The PDK used here is IHP SG13G2 with a modified .lib file: the timing, capacitance and power values were changed, while the .lef, .gds and wire RC files are unchanged. All results below are for the modified .lib, and differ from what the original PDK gives.

[config.mk]
export PLATFORM = ihp-sg13g2
export DESIGN_NAME = pc_fetch_stage
export DESIGN_NICKNAME = d
export VERILOG_FILES = /design/src/rtl/pc_fetch_stage.sv
export SDC_FILE = /design/constraint.sdc
export NUM_CORES = 1
export LEC_CHECK = 0
export ABC_AREA = 1
export BUFFER_PORTS_ARGS = -buffer_cell sg13g2_buf_2
export CORE_MARGIN = 25
export CORE_UTILIZATION = 40
export CTS_CLUSTER_DIAMETER = 40
export DETAILED_ROUTE_END_ITERATION = 8
export GPL_TIMING_DRIVEN = 0
export LIB_FILES = /design/modified/sg13g2_stdcell_typ_1p20V_25C.lib
export PLACE_DENSITY_LB_ADDON = 0.25
export SETUP_SLACK_MARGIN = 0.05
export SYNTH_ARGS = -nofsm -noshare
export SYNTH_HDL_FRONTEND = slang
export SYNTH_SLANG_ARGS = --single-unit
[constraint.sdc]
create_clock -name clk -period 2.4 [get_ports clk]
set_input_delay 0.24 -clock clk [delete_from_list [all_inputs] [get_ports clk]]
set_output_delay 0.24 -clock clk [all_outputs]
set_load 0.02 [all_outputs]
[src/rtl/pc_fetch_stage.sv]
// Fetch stage: PC register, imem address/request and IF/ID capture; fetch-to-IF/ID latency 1 cycle.
// Stall holds PC and IF/ID; a branch or imem not ready inserts a bubble. Optional counters under PERF_COUNTERS_EN.
module pc_fetch_stage #(
   parameter int                PC_W        = 8,
   parameter int                INSTR_W     = 32,
   parameter logic [PC_W-1:0]   RESET_PC    = '0,
   parameter int                PC_STEP     = 4,
   parameter int                BOOT_CYCLES = 2,
   parameter logic [INSTR_W-1:0] NOP_INSTR  = 32'h00000013
) (
   input  logic               clk,
   input  logic               rst,
   input  logic               stall,
   input  logic               branch_taken,
   input  logic [PC_W-1:0]    branch_target,
   input  logic               imem_ready,
   input  logic [INSTR_W-1:0] imem_data,
   output logic [PC_W-1:0]    imem_addr,
   output logic               imem_req,
   output logic [PC_W-1:0]    pc,
   output logic [PC_W-1:0]    if_id_pc,
   output logic [INSTR_W-1:0] if_id_instr,
   output logic               if_id_valid
`ifdef PERF_COUNTERS_EN
   ,
   output logic [15:0]        perf_fetch_cnt,
   output logic [15:0]        perf_bubble_cnt
`endif
);

   localparam logic [0:0] ST_BOOT = 1'b0;
   localparam logic [0:0] ST_RUN  = 1'b1;

   localparam int          CNT_W      = (BOOT_CYCLES < 2) ? 1 : $clog2(BOOT_CYCLES + 1);
   localparam logic [0:0]  INIT_STATE = (BOOT_CYCLES == 0) ? ST_RUN : ST_BOOT;
   localparam logic [CNT_W-1:0] CNT_INIT = CNT_W'(BOOT_CYCLES);
   localparam logic [CNT_W-1:0] CNT_ONE  = CNT_W'(1);
   localparam logic [PC_W-1:0]  PC_INC   = PC_W'(PC_STEP);
   // PC_STEP is a power of two, so PC_STEP-1 is exactly the low alignment bits.
   localparam logic [PC_W-1:0]  ALIGN_MASK = ~(PC_W'(PC_STEP - 1));

   logic [0:0]         state_q, state_d;
   logic [CNT_W-1:0]   boot_cnt_q, boot_cnt_d;
   logic [PC_W-1:0]    pc_q, pc_d;
   logic [PC_W-1:0]    if_id_pc_q, if_id_pc_d;
   logic [INSTR_W-1:0] if_id_instr_q, if_id_instr_d;
   logic               if_id_valid_q, if_id_valid_d;
   logic               fetch_evt;
   logic               bubble_evt;

   always_comb begin
      state_d       = state_q;
      boot_cnt_d    = boot_cnt_q;
      pc_d          = pc_q;
      if_id_pc_d    = if_id_pc_q;
      if_id_instr_d = if_id_instr_q;
      if_id_valid_d = if_id_valid_q;
      fetch_evt     = 1'b0;
      bubble_evt    = 1'b0;

      if (state_q == ST_BOOT) begin
         pc_d          = RESET_PC;
         if_id_pc_d    = '0;
         if_id_instr_d = NOP_INSTR;
         if_id_valid_d = 1'b0;
         boot_cnt_d    = boot_cnt_q - CNT_ONE;
         if (boot_cnt_q <= CNT_ONE) begin
            state_d = ST_RUN;
         end
      end else if (branch_taken) begin
         pc_d          = branch_target & ALIGN_MASK;
         if_id_pc_d    = '0;
         if_id_instr_d = NOP_INSTR;
         if_id_valid_d = 1'b0;
         bubble_evt    = 1'b1;
      end else if (stall) begin
         pc_d = pc_q;
      end else if (!imem_ready) begin
         if_id_pc_d    = '0;
         if_id_instr_d = NOP_INSTR;
         if_id_valid_d = 1'b0;
         bubble_evt    = 1'b1;
      end else begin
         if_id_pc_d    = pc_q;
         if_id_instr_d = imem_data;
         if_id_valid_d = 1'b1;
         pc_d          = pc_q + PC_INC;
         fetch_evt     = 1'b1;
      end
   end

   always_ff @(posedge clk) begin
      if (rst) begin
         state_q       <= INIT_STATE;
         boot_cnt_q    <= CNT_INIT;
         pc_q          <= RESET_PC;
         if_id_pc_q    <= '0;
         if_id_instr_q <= NOP_INSTR;
         if_id_valid_q <= 1'b0;
      end else begin
         state_q       <= state_d;
         boot_cnt_q    <= boot_cnt_d;
         pc_q          <= pc_d;
         if_id_pc_q    <= if_id_pc_d;
         if_id_instr_q <= if_id_instr_d;
         if_id_valid_q <= if_id_valid_d;
      end
   end

`ifdef PERF_COUNTERS_EN
   logic [15:0] perf_fetch_q, perf_fetch_d;
   logic [15:0] perf_bubble_q, perf_bubble_d;

   always_comb begin
      perf_fetch_d  = perf_fetch_q;
      perf_bubble_d = perf_bubble_q;
      if (fetch_evt && perf_fetch_q != 16'hFFFF) begin
         perf_fetch_d = perf_fetch_q + 16'd1;
      end
      if (bubble_evt && perf_bubble_q != 16'hFFFF) begin
         perf_bubble_d = perf_bubble_q + 16'd1;
      end
   end

   always_ff @(posedge clk) begin
      if (rst) begin
         perf_fetch_q  <= '0;
         perf_bubble_q <= '0;
      end else begin
         perf_fetch_q  <= perf_fetch_d;
         perf_bubble_q <= perf_bubble_d;
      end
   end

   assign perf_fetch_cnt  = perf_fetch_q;
   assign perf_bubble_cnt = perf_bubble_q;
`else
   logic unused_evt;
   assign unused_evt = fetch_evt ^ bubble_evt;
`endif

   assign pc          = pc_q;
   assign imem_addr   = pc_q;
   assign imem_req    = (state_q == ST_RUN);
   assign if_id_pc    = if_id_pc_q;
   assign if_id_instr = if_id_instr_q;
   assign if_id_valid = if_id_valid_q;

endmodule

[ihp-sg13g2_excerpts/config.mk]
# Some lines of ihp-sg13g2/config.mk
# The design's config.mk overrides what is set with ?=.
export DONT_USE_CELLS += \
sg13g2_lgcp_1 \
sg13g2_sighold \
sg13g2_slgcp_1 \
sg13g2_dfrbp_2
export CORE_MARGIN ?= 17.5
export PLACE_DENSITY ?= 0.65
export MIN_ROUTING_LAYER    ?= Metal2
export MAX_ROUTING_LAYER    ?= Metal5
[ihp-sg13g2_excerpts/tech.lef]
# Some lines of ihp-sg13g2/lef/sg13g2_tech.lef
LAYER Metal1
  TYPE ROUTING ;
  DIRECTION HORIZONTAL ;
  PITCH 0.42 ;
  WIDTH 0.16 ;
END Metal1
LAYER Metal2
  TYPE ROUTING ;
  DIRECTION VERTICAL ;
  PITCH 0.48 ;
  WIDTH 0.20 ;
END Metal2
LAYER Metal3
  TYPE ROUTING ;
  DIRECTION HORIZONTAL ;
  PITCH 0.42 ;
  WIDTH 0.20 ;
END Metal3
LAYER Metal4
  TYPE ROUTING ;
  DIRECTION VERTICAL ;
  PITCH 0.48 ;
  WIDTH 0.20 ;
END Metal4
LAYER Metal5
  TYPE ROUTING ;
  DIRECTION HORIZONTAL ;
  PITCH 0.42 ;
  WIDTH 0.20 ;
END Metal5
# Some lines of ihp-sg13g2/lef/sg13g2_stdcell.lef
SITE CoreSite
  CLASS CORE ;
  SIZE 0.48 BY 3.78 ;
END CoreSite
[ihp-sg13g2_excerpts/setRC.tcl]
# Some lines of ihp-sg13g2/setRC.tcl
# kohm/um and pF/um, for estimates until the routed wires are extracted.
set_layer_rc -layer Metal2 -resistance 2.53519E-03 -capacitance 1.69121E-04
set_layer_rc -layer Metal3 -resistance 1.54329E-03 -capacitance 1.82832E-04
set_layer_rc -layer Metal4 -resistance 6.31424E-04 -capacitance 1.66454E-04
set_layer_rc -layer Metal5 -resistance 6.84051E-04 -capacitance 8.57431E-05
set_wire_rc -signal -resistance 2.07259E-03 -capacitance 1.73072E-04
set_wire_rc -clock -resistance 2.48603E-03 -capacitance 1.44812E-04
[ihp-sg13g2_excerpts/modified/cells.lib]
/* modified .lib: these are not the original PDK's values */
/* Excerpt of the modified library that the flow read. It holds, for a selection of cell families,
   the type with the most instances after synthesis of run 1. It also covers part of the worst setup
   path after synthesis of run 1. Delay tables are given for some arcs of that path, cut to the rows
   and columns near its slews and loads. The other tables are samples, cut to their first index
   points. Everything else is left out. */
/* /design/modified/sg13g2_stdcell_typ_1p20V_25C.lib (modified) */
library (sg13g2_stdcell_typ_1p20V_25C) {
  delay_model : table_lookup;
  capacitive_load_unit (1,pf);
  leakage_power_unit : "1pW";
  time_unit : "1ns";
  voltage_unit : "1V";
  nom_voltage : 1.2;
  power_lut_template (POWER_7x7ds1) {
    variable_1 : input_transition_time;
    variable_2 : total_output_net_capacitance;
  }
  lu_table_template (TIMING_DELAY_7x7ds1) {
    variable_1 : input_net_transition;
    variable_2 : total_output_net_capacitance;
  }
  power_lut_template (passive_POWER_7x1ds1) {
    variable_1 : input_transition_time;
  }
  cell (sg13g2_a22oi_1) {
    area : 10.8486;
    cell_leakage_power : 158.306;
    pin (Y) {
      direction : "output";
      function : "!((A1*A2)+(B1*B2))";
      max_capacitance : 0.3;
      timing () {
        related_pin : "A1";
        timing_sense : negative_unate;
        timing_type : combinational;
        cell_rise (TIMING_DELAY_7x7ds1) {
          index_1 ("0.0186, 0.0966");
          index_2 ("0.001, 0.0234, 0.039");
          values ( \
            "0.0713794, 0.244926, 0.363978", \
            "0.108277, 0.28889, 0.408434" \
          );
        }
      }
      internal_power () {
        related_pin : "B2";
        rise_power (POWER_7x7ds1) {
          index_1 ("0.0186, 0.0966");
          index_2 ("0.001, 0.0234, 0.039");
          values ( \
            "0.00216907, 0.00237389, 0.002364", \
            "0.0019471, 0.00218435, 0.00223499" \
          );
        }
      }
    }
    pin (A1) {
      direction : "input";
      capacitance : 0.00245185;
    }
    pin (A2) {
      direction : "input";
      capacitance : 0.0024456;
    }
    pin (B1) {
      direction : "input";
      capacitance : 0.00239992;
    }
    pin (B2) {
      direction : "input";
      capacitance : 0.00238216;
    }
  }
  cell (sg13g2_and2_1) {
    area : 9.072;
    cell_leakage_power : 119.721;
    pin (X) {
      direction : "output";
      function : "(A*B)";
      max_capacitance : 0.3;
      timing () {
        related_pin : "A";
        timing_sense : positive_unate;
        timing_type : combinational;
        cell_rise (TIMING_DELAY_7x7ds1) {
          index_1 ("0.0186, 0.0966");
          index_2 ("0.001, 0.0234, 0.039");
          values ( \
            "0.0590048, 0.120223, 0.159119", \
            "0.0876536, 0.149738, 0.188566" \
          );
        }
      }
    }
    pin (A) {
      direction : "input";
      capacitance : 0.00188149;
    }
    pin (B) {
      direction : "input";
      capacitance : 0.00187673;
    }
  }
  cell (sg13g2_buf_1) {
    area : 7.2576;
    cell_leakage_power : 78.3251;
    pin (X) {
      direction : "output";
      function : "A";
      max_capacitance : 0.3;
    }
    pin (A) {
      direction : "input";
      capacitance : 0.00196915;
    }
  }
  cell (sg13g2_buf_8) {
    area : 23.5872;
    pin (X) {
      direction : "output";
      function : "A";
      max_capacitance : 2.4;
      timing () {
        related_pin : "A";
        timing_sense : positive_unate;
        timing_type : combinational;
        cell_fall (TIMING_DELAY_7x7ds1) {
          index_1 ("0.0186, 0.0966");
          index_2 ("0.001, 0.1872");
          values ( \
            "0.0731273, 0.149157", \
            "0.11623, 0.193663" \
          );
        }
      }
    }
    pin (A) {
      direction : "input";
      capacitance : 0.00745223;
    }
  }
  cell (sg13g2_dfrbpq_1) {
    area : 48.9888;
    cell_leakage_power : 500.306;
    pin (Q) {
      direction : "output";
      function : "IQ";
      max_capacitance : 0.3;
      timing () {
        related_pin : "CLK";
        timing_sense : non_unate;
        timing_type : rising_edge;
        cell_rise (TIMING_DELAY_7x7ds1) {
          index_1 ("0.0186, 0.0966, 0.174");
          index_2 ("0.001, 0.0234, 0.039");
          values ( \
            "0.190701, 0.270298, 0.323144", \
            "0.236537, 0.316836, 0.369823", \
            "0.267853, 0.348005, 0.400979" \
          );
        }
      }
    }
    pin (CLK) {
      direction : "input";
      capacitance : 0.00191108;
      internal_power () {
        rise_power (passive_POWER_7x1ds1) {
          index_1 ("0.0186, 0.0966");
          values ( \
            "0.00916884, 0.00884821" \
          );
        }
      }
    }
    pin (D) {
      direction : "input";
      capacitance : 0.000979538;
    }
    pin (RESET_B) {
      direction : "input";
      capacitance : 0.0035098;
    }
    ff (IQ,IQN) {
      clear : "RESET_B'";
      clocked_on : "CLK";
      next_state : "D";
    }
  }
  cell (sg13g2_inv_1) {
    area : 5.4432;
    cell_leakage_power : 78.124;
    pin (Y) {
      direction : "output";
      function : "!(A)";
      max_capacitance : 0.3;
    }
    pin (A) {
      direction : "input";
      capacitance : 0.00252336;
    }
  }
  cell (sg13g2_inv_4) {
    area : 10.8864;
    pin (Y) {
      direction : "output";
      function : "!(A)";
      max_capacitance : 1.2;
      timing () {
        related_pin : "A";
        timing_sense : negative_unate;
        timing_type : combinational;
        cell_fall (TIMING_DELAY_7x7ds1) {
          index_1 ("0.0966, 0.174, 0.3294, 0.6408");
          index_2 ("0.001, 0.0936");
          values ( \
            "0.0466912, 0.171808", \
            "0.0583035, 0.221375", \
            "0.072788, 0.295584", \
            "0.092405, 0.40495" \
          );
        }
      }
    }
    pin (A) {
      direction : "input";
      capacitance : 0.00987457;
    }
  }
  cell (sg13g2_nand2_1) {
    area : 7.2576;
    cell_leakage_power : 91.8075;
    pin (Y) {
      direction : "output";
      function : "!(A*B)";
      max_capacitance : 0.3;
      timing () {
        related_pin : "A";
        timing_sense : negative_unate;
        timing_type : combinational;
        cell_rise (TIMING_DELAY_7x7ds1) {
          index_1 ("0.0186, 0.0966");
          index_2 ("0.001, 0.0234, 0.039");
          values ( \
            "0.0304421, 0.116393, 0.174329", \
            "0.0585655, 0.173547, 0.23355" \
          );
        }
      }
    }
    pin (A) {
      direction : "input";
      capacitance : 0.0024819;
    }
    pin (B) {
      direction : "input";
      capacitance : 0.00256118;
    }
  }
  cell (sg13g2_nor2_2) {
    area : 10.8864;
    cell_leakage_power : 152.592;
    pin (Y) {
      direction : "output";
      function : "!(A+B)";
      max_capacitance : 0.3;
      timing () {
        related_pin : "A";
        timing_sense : negative_unate;
        timing_type : combinational;
        cell_rise (TIMING_DELAY_7x7ds1) {
          index_1 ("0.0186, 0.0966, 0.174");
          index_2 ("0.001, 0.0234");
          values ( \
            "0.0535767, 0.144436", \
            "0.0853102, 0.186181", \
            "0.101443, 0.218593" \
          );
        }
      }
      timing () {
        related_pin : "B";
        timing_sense : negative_unate;
        timing_type : combinational;
        cell_rise (TIMING_DELAY_7x7ds1) {
          index_1 ("0.0186, 0.0966");
          index_2 ("0.001, 0.0234, 0.039");
          values ( \
            "0.0422428, 0.135071, 0.197166", \
            "0.0701555, 0.181209, 0.244698" \
          );
        }
      }
      internal_power () {
        related_pin : "B";
        rise_power (POWER_7x7ds1) {
          index_1 ("0.0186, 0.0966, 0.174");
          index_2 ("0.001, 0.0234, 0.039");
          values ( \
            "0.00361954, 0.00430798, 0.00439243", \
            "0.00357842, 0.00382357, 0.00391956", \
            "0.00385689, 0.00376661, 0.00385946" \
          );
        }
      }
    }
    pin (A) {
      direction : "input";
      capacitance : 0.00435249;
    }
    pin (B) {
      direction : "input";
      capacitance : 0.00420324;
    }
  }
  cell (sg13g2_o21ai_1) {
    area : 9.072;
    cell_leakage_power : 84.8488;
    pin (Y) {
      direction : "output";
      function : "!((A1+A2)*B1)";
      max_capacitance : 0.3;
      timing () {
        related_pin : "A1";
        timing_sense : negative_unate;
        timing_type : combinational;
        cell_rise (TIMING_DELAY_7x7ds1) {
          index_1 ("0.0186, 0.0966");
          index_2 ("0.001, 0.0234, 0.039");
          values ( \
            "0.0721888, 0.241517, 0.357463", \
            "0.102976, 0.276515, 0.392766" \
          );
        }
      }
    }
    pin (A1) {
      direction : "input";
      capacitance : 0.00269724;
    }
    pin (A2) {
      direction : "input";
      capacitance : 0.00267248;
    }
    pin (B1) {
      direction : "input";
      capacitance : 0.0025677;
    }
  }
  cell (sg13g2_tiehi) {
    area : 7.2576;
    cell_leakage_power : 40.6463;
    pin (L_HI) {
      direction : "output";
      function : "1";
    }
  }
  cell (sg13g2_xor2_1) {
    area : 14.5152;
    cell_leakage_power : 144.157;
    pin (X) {
      direction : "output";
      function : "(A^B)";
      max_capacitance : 0.3;
      timing () {
        related_pin : "A";
        timing_sense : non_unate;
        timing_type : combinational;
        cell_rise (TIMING_DELAY_7x7ds1) {
          index_1 ("0.0186, 0.0966");
          index_2 ("0.001, 0.0234, 0.039");
          values ( \
            "0.0575517, 0.186854, 0.275412", \
            "0.0855928, 0.219292, 0.308138" \
          );
        }
      }
    }
    pin (A) {
      direction : "input";
      capacitance : 0.00499838;
    }
    pin (B) {
      direction : "input";
      capacitance : 0.00446798;
    }
  }
}
The following results are with the modified .lib, not the original.
=== Use of the excerpt's cells after synthesis of run 1 ===
{| class="wikitable"
|+ Instances and area
! library cell !! number !! total area (um2)
|-
| dfrbpq_1 || 48 || 2,351.5
|-
| a22oi_1 || 37 || 401.4
|-
| nor2_2 || 31 || 337.5
|-
| buf_1 || 16 || 116.1
|-
| o21ai_1 || 8 || 72.6
|-
| nand2_1 || 7 || 50.8
|-
| xor2_1 || 4 || 58.1
|-
| inv_1 || 4 || 21.8
|-
| buf_8 || 3 || 70.8
|-
| inv_4 || 3 || 32.7
|-
| and2_1 || 2 || 18.1
|-
| tiehi || 1 || 7.3
|-
| other types (12) || 37 || 342.9
|-
| total || 201 || 3,881.4
|}

=== Cell delays on the worst setup path before layout of run 1 ===
OpenSTA, ideal clock, no wires.

* Path type: reg-to-reg
* Clock arrival at the launching flip-flop: 0.0000 ns

{| class="wikitable"
|+ Arc by arc
! library cell !! arc !! edges !! slew at the input (ns) !! fanout !! load (pF) !! cell delay (ns) !! output arrival (ns)
|-
| dfrbpq_1 || CLK to Q || rise to rise || 0.0000 || 4 || 0.0374 || 0.3065 || 0.3065
|-
| inv_4 || A to Y || rise to fall || 0.1940 || 2 || 0.0065 || 0.0703 || 0.3768
|-
| nor2_2 || B to Y || fall to rise || 0.0529 || 4 || 0.0180 || 0.1309 || 0.5077
|-
| inv_4 || A to Y || rise to fall || 0.1293 || 4 || 0.0108 || 0.0664 || 0.5742
|-
| nor2_2 || B to Y || fall to rise || 0.0465 || 4 || 0.0180 || 0.1278 || 0.7020
|-
| inv_4 || A to Y || rise to fall || 0.1286 || 9 || 0.0358 || 0.1044 || 0.8064
|-
| buf_8 || A to X || fall to fall || 0.0752 || 10 || 0.0439 || 0.1222 || 0.9285
|-
| nor2_2 || A to Y || fall to rise || 0.0389 || 1 || 0.0010 || 0.0617 || 0.9903
|}

* Arrival: 0.9903 ns
* Required time: 2.2463 ns
* Setup slack: 1.2560 ns

The following results are with the modified .lib, not the original.
==> impl_metrics.toml, run 1 <==
[route]
ant_nets = 0
vias = 1771
wl_per_cell_um = 25.4
drt_first_pass_iters = 4
routed_wl_um = 9320
routed_via_density = 4.83
drc = 0
drt-initial-drc-count = 48

[worst_setup_path]
cp.depth = 9
cpPeakStageDelay_ns = 0.29
worst-endpoint-required_ns = 2.50
cp-end-kind = "register"
arrival_ns = 1.73
start_kind = "register"
path_cells = "inv_4 > nor2_2 > inv_4 > nor2_2 > inv_4 > buf_1 > buf_8 > buf_1 > nor2_2"
cp_top_family = "buffers and inverters"
rr_worst_depth = 9
crit_fanout = 8
cp_slowest_cell = "dfrbpq_1"
worst-path-buf-inv = 6
crit_type = "reg2reg"

[floorplanning]
dieWidth_um = 149
start_util = 0.420
num_rows = 25
dieArea_um2 = 22100
ios = 103
taps = 0
fp.dieH_um = 149
core_um2 = 9250

[run]
maxCapViolations = 0

[global_routing]
grt_pass1_vias = 1936
grt_start_max_net_pins = 9
antenna_found_initial = 0
grt.overflow.total = 0
grt.total_usage = 0.0586
grt_pass1_wl_um = 13700

[clocking]
clock-sinks = 48
htree_num_levels = 3
cts.repair.resized = 0
insertion_delay_ns = 0.26
cts.hold.buffers_added = 0
cts_tree = "done"
path_clk_slew_ns = 0.05
clock_path_buffers = 2
cts_made_buffers = 9
clockRootBuffer = "buf_4"
cts_setup_buffers = 0

[timing]
setup_viol = 0
final_hold_viol_count = 0
grt_setup_unrepaired = "no"
fin_crit_ns = 1.63
relSlewSlack = 0.908
drv_fanout = 0
tightest_slew_ns = 0.230
drv_slew = 0
period_share = 0.678
setup_tns_ns = 0
finClkSkew_ns = 0.00536
max_freq_ghz = 0.615

[place]
dp.cells = 358
place.gp.congestion = 0.526
dpl_cell_area_um2 = 5190
hpwl_um = 7770
port_buffers = 93

[finish]
stdcell_area_um2 = 5320
regArea_um2 = 2350
area_growth_pct = 37.1
final_common_cell = "buf_2"
final_layout_size_suffix_gt1_frac = 0.401
stdcell_count = 367
diodes = 0
multi_input_area_um2 = 1220
fillCellCount = 530
nNetsFinal = 414
layout_common_cells = "98 x buf_2, 48 x dfrbpq_1, 48 x tiehi"

[logic_synthesis]
ys_ff_latch = 48
synth-seq-area-share = 0.606
synth.avg_cell_area_um2 = 19.3
synthDistinctLibCells = 24
synthCells = 201
ys_warn_count = 1
netlist_area_um2 = 3880

[power_and_ir_drop]
ir_drop_mv = 2.11
p_leak_nw = 199
powerDensity_nw_per_um2 = 258

[run_status]
outcome = "finished, final reports clean"

[hold_path]
hp-class = "in2reg"
hold_depth = 2
cell type report:
cell class / instances / share of cell area
Buffer: 25 / 0.0464
Timing Repair Buffer: 105 / 0.175
Multi-Input combinational cell: 119 / 0.228
Clock buffer: 9 / 0.0245
Tie cell: 54 / 0.0736
Sequential cell: 48 / 0.442
Inverter: 7 / 0.0102
synthesized netlist by cell type:
cell,number,area share
buf_8,3,0.018
and3_1,1,0.0033
nand3_1,2,0.0047
o21ai_1,8,0.019
xnor2_1,1,0.0037
inv_4,3,0.0084
buf_1,16,0.030
a21o_1,1,0.0033
a21oi_2,1,0.0037
nor2b_2,1,0.0033
inv_1,4,0.0056
buf_4,1,0.0037
dfrbpq_1,48,0.61
buf_2,5,0.012
nand2_1,7,0.013
a22oi_1,37,0.10
tiehi,1,0.0019
and2_1,2,0.0047
nor2_1,10,0.019
a21oi_1,9,0.021
xor2_1,4,0.015
tielo,1,0.0019
nor2_2,31,0.087
nand2b_1,4,0.0093
cells by family after synthesis:
logic type / after synthesis / share of synthesized area
and+or+nand+nor: 58 / 0.144
AOI/OAI and AO/OA: 56 / 0.150
DFF: 48 / 0.606
buffers and inverters: 32 / 0.0776
xor gates and xnor gates: 5 / 0.0187
other: 2 / 0.00374
metrics by stage:
stage               power (mW)  setup slack, ns   util  hold WS (ns)
finish                    1.37            0.774  0.575         0.138
floorplan                 1.00             1.26      -         0.305
CTS                       1.39            0.718  0.575         0.125
detailed placement        1.07            0.753  0.561         0.328
global route              1.43            0.580  0.575         0.122
global placement          1.06             1.14  0.552         0.328
worst reg2reg max path: stages, from the launching register on:
cell and delay (ns):
dfrbpq_1 0.29, inv_4 0.06, nor2_2 0.15, inv_4 0.08, nor2_2 0.16, inv_4 0.07
buf_1 0.20, buf_8 0.15, buf_1 0.20, nor2_2 0.12
power by group:
part           switching, mW  internal [mW]
clock network          0.142          0.178
registers            0.00909          0.910
logic                 0.0699         0.0642
routing by layer:
metal | part of all wire | wire length, um | up-vias | track usage
Metal4 | 0.013 | 125 | 0 | 0.00314
Metal5 | 0 | 0 | - | 0
Metal2 | 0.57 | 5310 | 766 | 0.153
Metal1 | - | - | 997 | -
Metal3 | 0.42 | 3890 | 8 | 0.0867
registers in the layout, indices dropped and copies added (netlist names):
register     count
imem_addr        6
if_id_valid      1
if_id_instr     32
if_id_pc         6
imem_req         1
boot_cnt_q       2
final timing paths:
kind            startpoint     endpoint  slack (ns)
min reg2reg  boot_cnt_q[1]     imem_req        0.34
max               imem_req  if_id_pc[6]        0.77
max reg2reg       imem_req  if_id_pc[6]        0.77
min                    rst     imem_req        0.14
(Power assumes the default switching activity.)
==> run 2, diff against run 1 <==
==> constraint.sdc (replaced) <==
create_clock -name clk -period 1.45 [get_ports clk]
set_input_delay 0.145 -clock clk [delete_from_list [all_inputs] [get_ports clk]]
set_output_delay 0.145 -clock clk [all_outputs]
set_load 0.02 [all_outputs]
The following results are with the modified .lib, not the original.
==> run 2 against run 1 <==
Against the previous run: clock-buffer cell count is the same; largest cell class unchanged; critical endpoint unchanged; critical path type unchanged; maximum frequency grew 28%; sequential power grew 65%; clock skew is essentially flat; clock power grew 66%.
==> impl_metrics.toml, run 2 (synthesis gave the netlist of run 1 again) <==
[power_and_ir_drop]
intPower_mw = 1.91
p_clk_frac = 0.233
powerDensity_nw_per_um2 = 425
p_sw_frac = 0.161
p_total_mw = 2.28
power.switching_mw = 0.367
p_comb_frac = 0.100
p_leak_nw = 198
seqPwrFrac = 0.667
ir_drop_mv = 3.52

[finish]
finish.utilization = 0.579
fillCellCount = 529
multi_input_area_um2 = 1220
regArea_um2 = 2350
layout_common_cells = "98 x buf_2, 48 x tiehi, 47 x dfrbpq_1"
diodes = 0
final_layout_size_suffix_gt1_frac = 0.409
area_growth_pct = 38.0
final_common_cell = "buf_2"
stdcell_area_um2 = 5360
nNetsFinal = 416
largest_reg_flops = 32

[place]
dpl_cell_area_um2 = 5190
port_buffers = 93
place.gp.congestion = 0.526
hpwl_um = 7770
pre_cts_slack_ns = -0.193

[worst_setup_path]
crit_fanout = 8
arrival_ns = 1.38
cp-end-kind = "register"
crit_type = "reg2reg"
timing.rr.start = "imem_req"
worst-endpoint-required_ns = 1.55
rr_endpoint = "if_id_pc[6]"
rr_worst_depth = 9
start_kind = "register"
r2r_slack_ns = 0.18

[timing]
relSlewSlack = 0.910
grt_setup_unrepaired = "no"
max_freq_ghz = 0.785
tightest_slew_ns = 0.225
drv_fanout = 0
fin_crit_ns = 1.27
finClkSkew_ns = 0.00522
period_share = 0.878
drv_slew = 0
setup_viol = 0
final_hold_viol_count = 0
layout_setup_ws_ns = 0.177

[route]
wl_per_cell_um = 25.4
routed_via_density = 4.83
drc = 0
drt-initial-drc-count = 47
routed_wl_um = 9360
drt_first_pass_iters = 4
vias = 1781
ant_nets = 0

[floorplanning]
ios = 103
start_util = 0.420
fp.dieH_um = 149
dieArea_um2 = 22100
dieWidth_um = 149
taps = 0
num_rows = 25
core_um2 = 9250

[global_routing]
grt_pass1_wl_um = 13800
grt_start_max_net_pins = 9
grt.overflow.total = 0
grt_pass1_vias = 1941
antenna_found_initial = 0
grt.total_usage = 0.0588

[clocking]
cts.hold.buffers_added = 0
cts_tree = "done"
htree_num_levels = 3
clockRootBuffer = "buf_4"
insertion_delay_ns = 0.26
clock_path_buffers = 2
cts_made_buffers = 9
clock-sinks = 48
path_clk_slew_ns = 0.05

[hold_path]
worstHoldStart = "rst"
hp-class = "in2reg"
worstHoldEndpoint = "imem_req"
hold_depth = 2

[run_status]
outcome = "finished, final reports clean"

[run]
maxCapViolations = 0
run 2: how the worst max path moves through the flow:
stage	start	endpoint	slack, ns
floorplan	imem_req	if_id_pc[4]	0.31
global placement	imem_req	if_id_pc[5]	0.20
detailed placement	imem_req	if_id_pc[6]	-0.19
CTS	imem_req	if_id_pc[6]	0.11
global route	imem_req	if_id_pc[6]	0.07
finish	imem_req	if_id_pc[6]	0.18
run 2: layout make-up:
class | instances | area share
multi-input combinational | 119 | 0.227
clock buffer | 9 | 0.0244
inverter | 7 | 0.0102
timing repair buffer | 107 | 0.180
tie | 54 | 0.0731
sequential | 48 | 0.439
buffer | 25 | 0.0460
run 2: power groups by stage:
stage          clock network, mW  registers (mW)  logic, mW
6_report                   0.530            1.52      0.229
5_1_grt                    0.593            1.52      0.254
4_1_cts                    0.552            1.52      0.228
3_5_place_dp                   0            1.54      0.222
3_3_place_gp                   0            1.54      0.209
2_1_floorplan                  0            1.55      0.106
run 2: through the flow:
stage,cells,hold WS (ns),TNS [ns]
floorplan,253,0.210,0
global placement,346,0.316,0
detailed placement,358,0.321,-2.92
CTS,369,0.0306,0
global route,369,0.0271,0
finish,369,0.0469,0
run 2: layer usage:
metal / vias to the layer above / routed length, um / track usage
Metal5: - / 0 / 0
Metal4: 0 / 140 / 0.00314
Metal3: 10 / 3880 / 0.0869
Metal2: 767 / 5330 / 0.153
Metal1: 1004 / - / -
run 2: what timing repair did:
item                                    in CTS  in global routing
pin swaps                                    2                  0
resized for setup                            5                  2
setup buffers                                2                  0
hold endpoints to repair                     0                  0
endpoints found under the setup margin      27                 16
cloned                                       0                  0
run 2: critical path: stages, from the launching register on:
cell      delay (ns)
dfrbpq_2        0.27
inv_4           0.05
nor2_2          0.12
inv_4           0.07
nor2_2          0.12
inv_4           0.07
buf_4           0.12
buf_8           0.10
buf_4           0.11
nor2_2          0.08
==> run 3, diff against run 2 <==
--- a/config.mk
+++ b/config.mk
@@ -7,8 +7,10 @@
 export LEC_CHECK = 0
 export ABC_AREA = 1
 export BUFFER_PORTS_ARGS = -buffer_cell sg13g2_buf_2
+export CELL_PAD_IN_SITES_DETAIL_PLACEMENT = 0
+export CELL_PAD_IN_SITES_GLOBAL_PLACEMENT = 1
 export CORE_MARGIN = 25
-export CORE_UTILIZATION = 40
+export CORE_UTILIZATION = 34
 export CTS_CLUSTER_DIAMETER = 40
 export DETAILED_ROUTE_END_ITERATION = 8
 export GPL_TIMING_DRIVEN = 0
The following results are with the modified .lib, not the original.
==> run 3 against run 2 <==
Against the previous run: worst setup slack got worse by 0.019 ns; clock-buffer cell count unchanged; first-iteration DRC count is 8.5% lower.
==> impl_metrics.toml, run 3 (synthesis gave the netlist of run 1 again) <==
[run_status]
outcome = "finished, final reports clean"

[finish]
stdcell_count = 370
fillCellCount = 660
regArea_um2 = 2350
multi_input_area_um2 = 1220
final_layout_size_suffix_gt1_frac = 0.411
layout_common_cells = "101 x buf_2, 48 x tiehi, 47 x dfrbpq_1"
nNetsFinal = 417
area_growth_pct = 38.0
largest_reg_flops = 32
final_common_cell = "buf_2"
diodes = 0

[clocking]
cts.hold.buffers_added = 0
clock_path_buffers = 2
insertion_delay_ns = 0.26
clock-sinks = 48
path_clk_slew_ns = 0.05
clockRootBuffer = "buf_4"
htree_num_levels = 3
cts_tree = "done"
cts_made_buffers = 9

[route]
routed_wl_um = 9380
ant_nets = 0
metal4_length_um = 7
vias = 1746
wl_metal2_um = 5430
wl_per_cell_um = 25.4
drc = 0
wl_metal3_um = 3940
drt_first_pass_iters = 4
routed_via_density = 4.72
drt-initial-drc-count = 43

[hold_path]
hold_depth = 2
worstHoldStart = "rst"
worstHoldEndpoint = "imem_req"
hp-class = "in2reg"

[floorplanning]
core_um2 = 10800
start_util = 0.359
dieArea_um2 = 24600
dieWidth_um = 157
ios = 103
taps = 0
fp.dieH_um = 157
num_rows = 27

[worst_setup_path]
r2r_slack_ns = 0.16
cp-end-kind = "register"
startpoint = "imem_req"
start_kind = "register"
crit_type = "reg2reg"
crit_fanout = 8
arrival_ns = 1.40
timing.rr.start = "imem_req"
rr_endpoint = "if_id_instr[6]"
worst-endpoint-required_ns = 1.55
rr_worst_depth = 9

[global_routing]
grt.overflow.total = 0
grt_pass1_wl_um = 13500
antenna_found_initial = 0
grt.total_usage = 0.0529
grt_start_max_net_pins = 9
grt_pass1_vias = 1895

[timing]
relSlewSlack = 0.901
drv_fanout = 0
max_freq_ghz = 0.774
worst_hold_slack_ns = 0.0476
finClkSkew_ns = 0.00426
final_hold_viol_count = 0
tightest_slew_ns = 0.248
period_share = 0.891
setup_viol = 0
grt_setup_unrepaired = "no"
drv_slew = 0
fin_crit_ns = 1.29

[place]
dp.cells = 358
port_buffers = 93
hpwl_um = 7750
place.gp.congestion = 0.529

[power_and_ir_drop]
p_leak_nw = 266
powerDensity_nw_per_um2 = 425
ir_drop_mv = 4.24

[run]
maxCapViolations = 0
[run 3: cell count changes in the layout (fill, tap and decap cells not counted), sizes merged]
cell  change
buf       +1
[run 3: area by class of cell]
type / instances / area share
multi-input cells: 119 / 0.227
tie cells: 54 / 0.0731
flip-flops and latches: 48 / 0.439
inverters: 7 / 0.0102
clock buffers: 9 / 0.0244
repair buffers: 108 / 0.180
plain buffers: 25 / 0.0461
[run 3: repair_timing]
action                                  in CTS  in global routing
setup buffers                                2                  1
resized for setup                            5                  1
hold endpoints to repair                     0                  0
endpoints found under the setup margin      30                 24
pin swaps                                    2                  1
[run 3: worst max-delay path by stage]
stage,end,slack (ns)
final,if_id_instr[6],0.16
after global routing,if_id_instr[31],0.06
after CTS,if_id_instr[6],0.07
after detailed placement,if_id_instr[26],-0.21
after global placement,if_id_valid,0.20
after floorplan,if_id_pc[4],0.31
[run 3: layer usage]
layer / track usage / part of all wire / vias up
Metal4: 0 / 0.00075 / 0
Metal3: 0.0789 / 0.42 / 2
Metal1: - / - / 1005
Metal5: 0 / 0 / -
Metal2: 0.140 / 0.58 / 739
[run 3: worst max-delay path: stages (launching register included)]
cell,delay [ns]
dfrbpq_2,0.27
inv_4,0.05
nor2_2,0.11
inv_4,0.07
nor2_2,0.11
inv_4,0.06
buf_4,0.12
buf_8,0.10
buf_2,0.15
nor2_2,0.10
[run 3: where the power goes]
| group | switching (mW) | total [mW] | internal, mW |
|---|---|---|---|
| Clock | 0.232 | 0.527 | 0.295 |
| Sequential | 0.0154 | 1.52 | 1.51 |
| Combinational | 0.116 | 0.227 | 0.111 |
| Total | 0.364 | 2.28 | 1.91 |
[run 3: stage by stage]
step | TNS (ns) | setup slack (ns) | utilization | power [mW] | cell area (um2)
global route | 0 | 0.0550 | 0.495 | 2.37 | 5360
finish | 0 | 0.158 | 0.495 | 2.28 | 5360
detailed placement | -4.84 | -0.211 | 0.479 | 1.76 | 5190
CTS | 0 | 0.0684 | 0.494 | 2.30 | 5350
floorplan | 0 | 0.306 | - | 1.66 | 4260
global placement | 0 | 0.196 | 0.471 | 1.75 | 5100
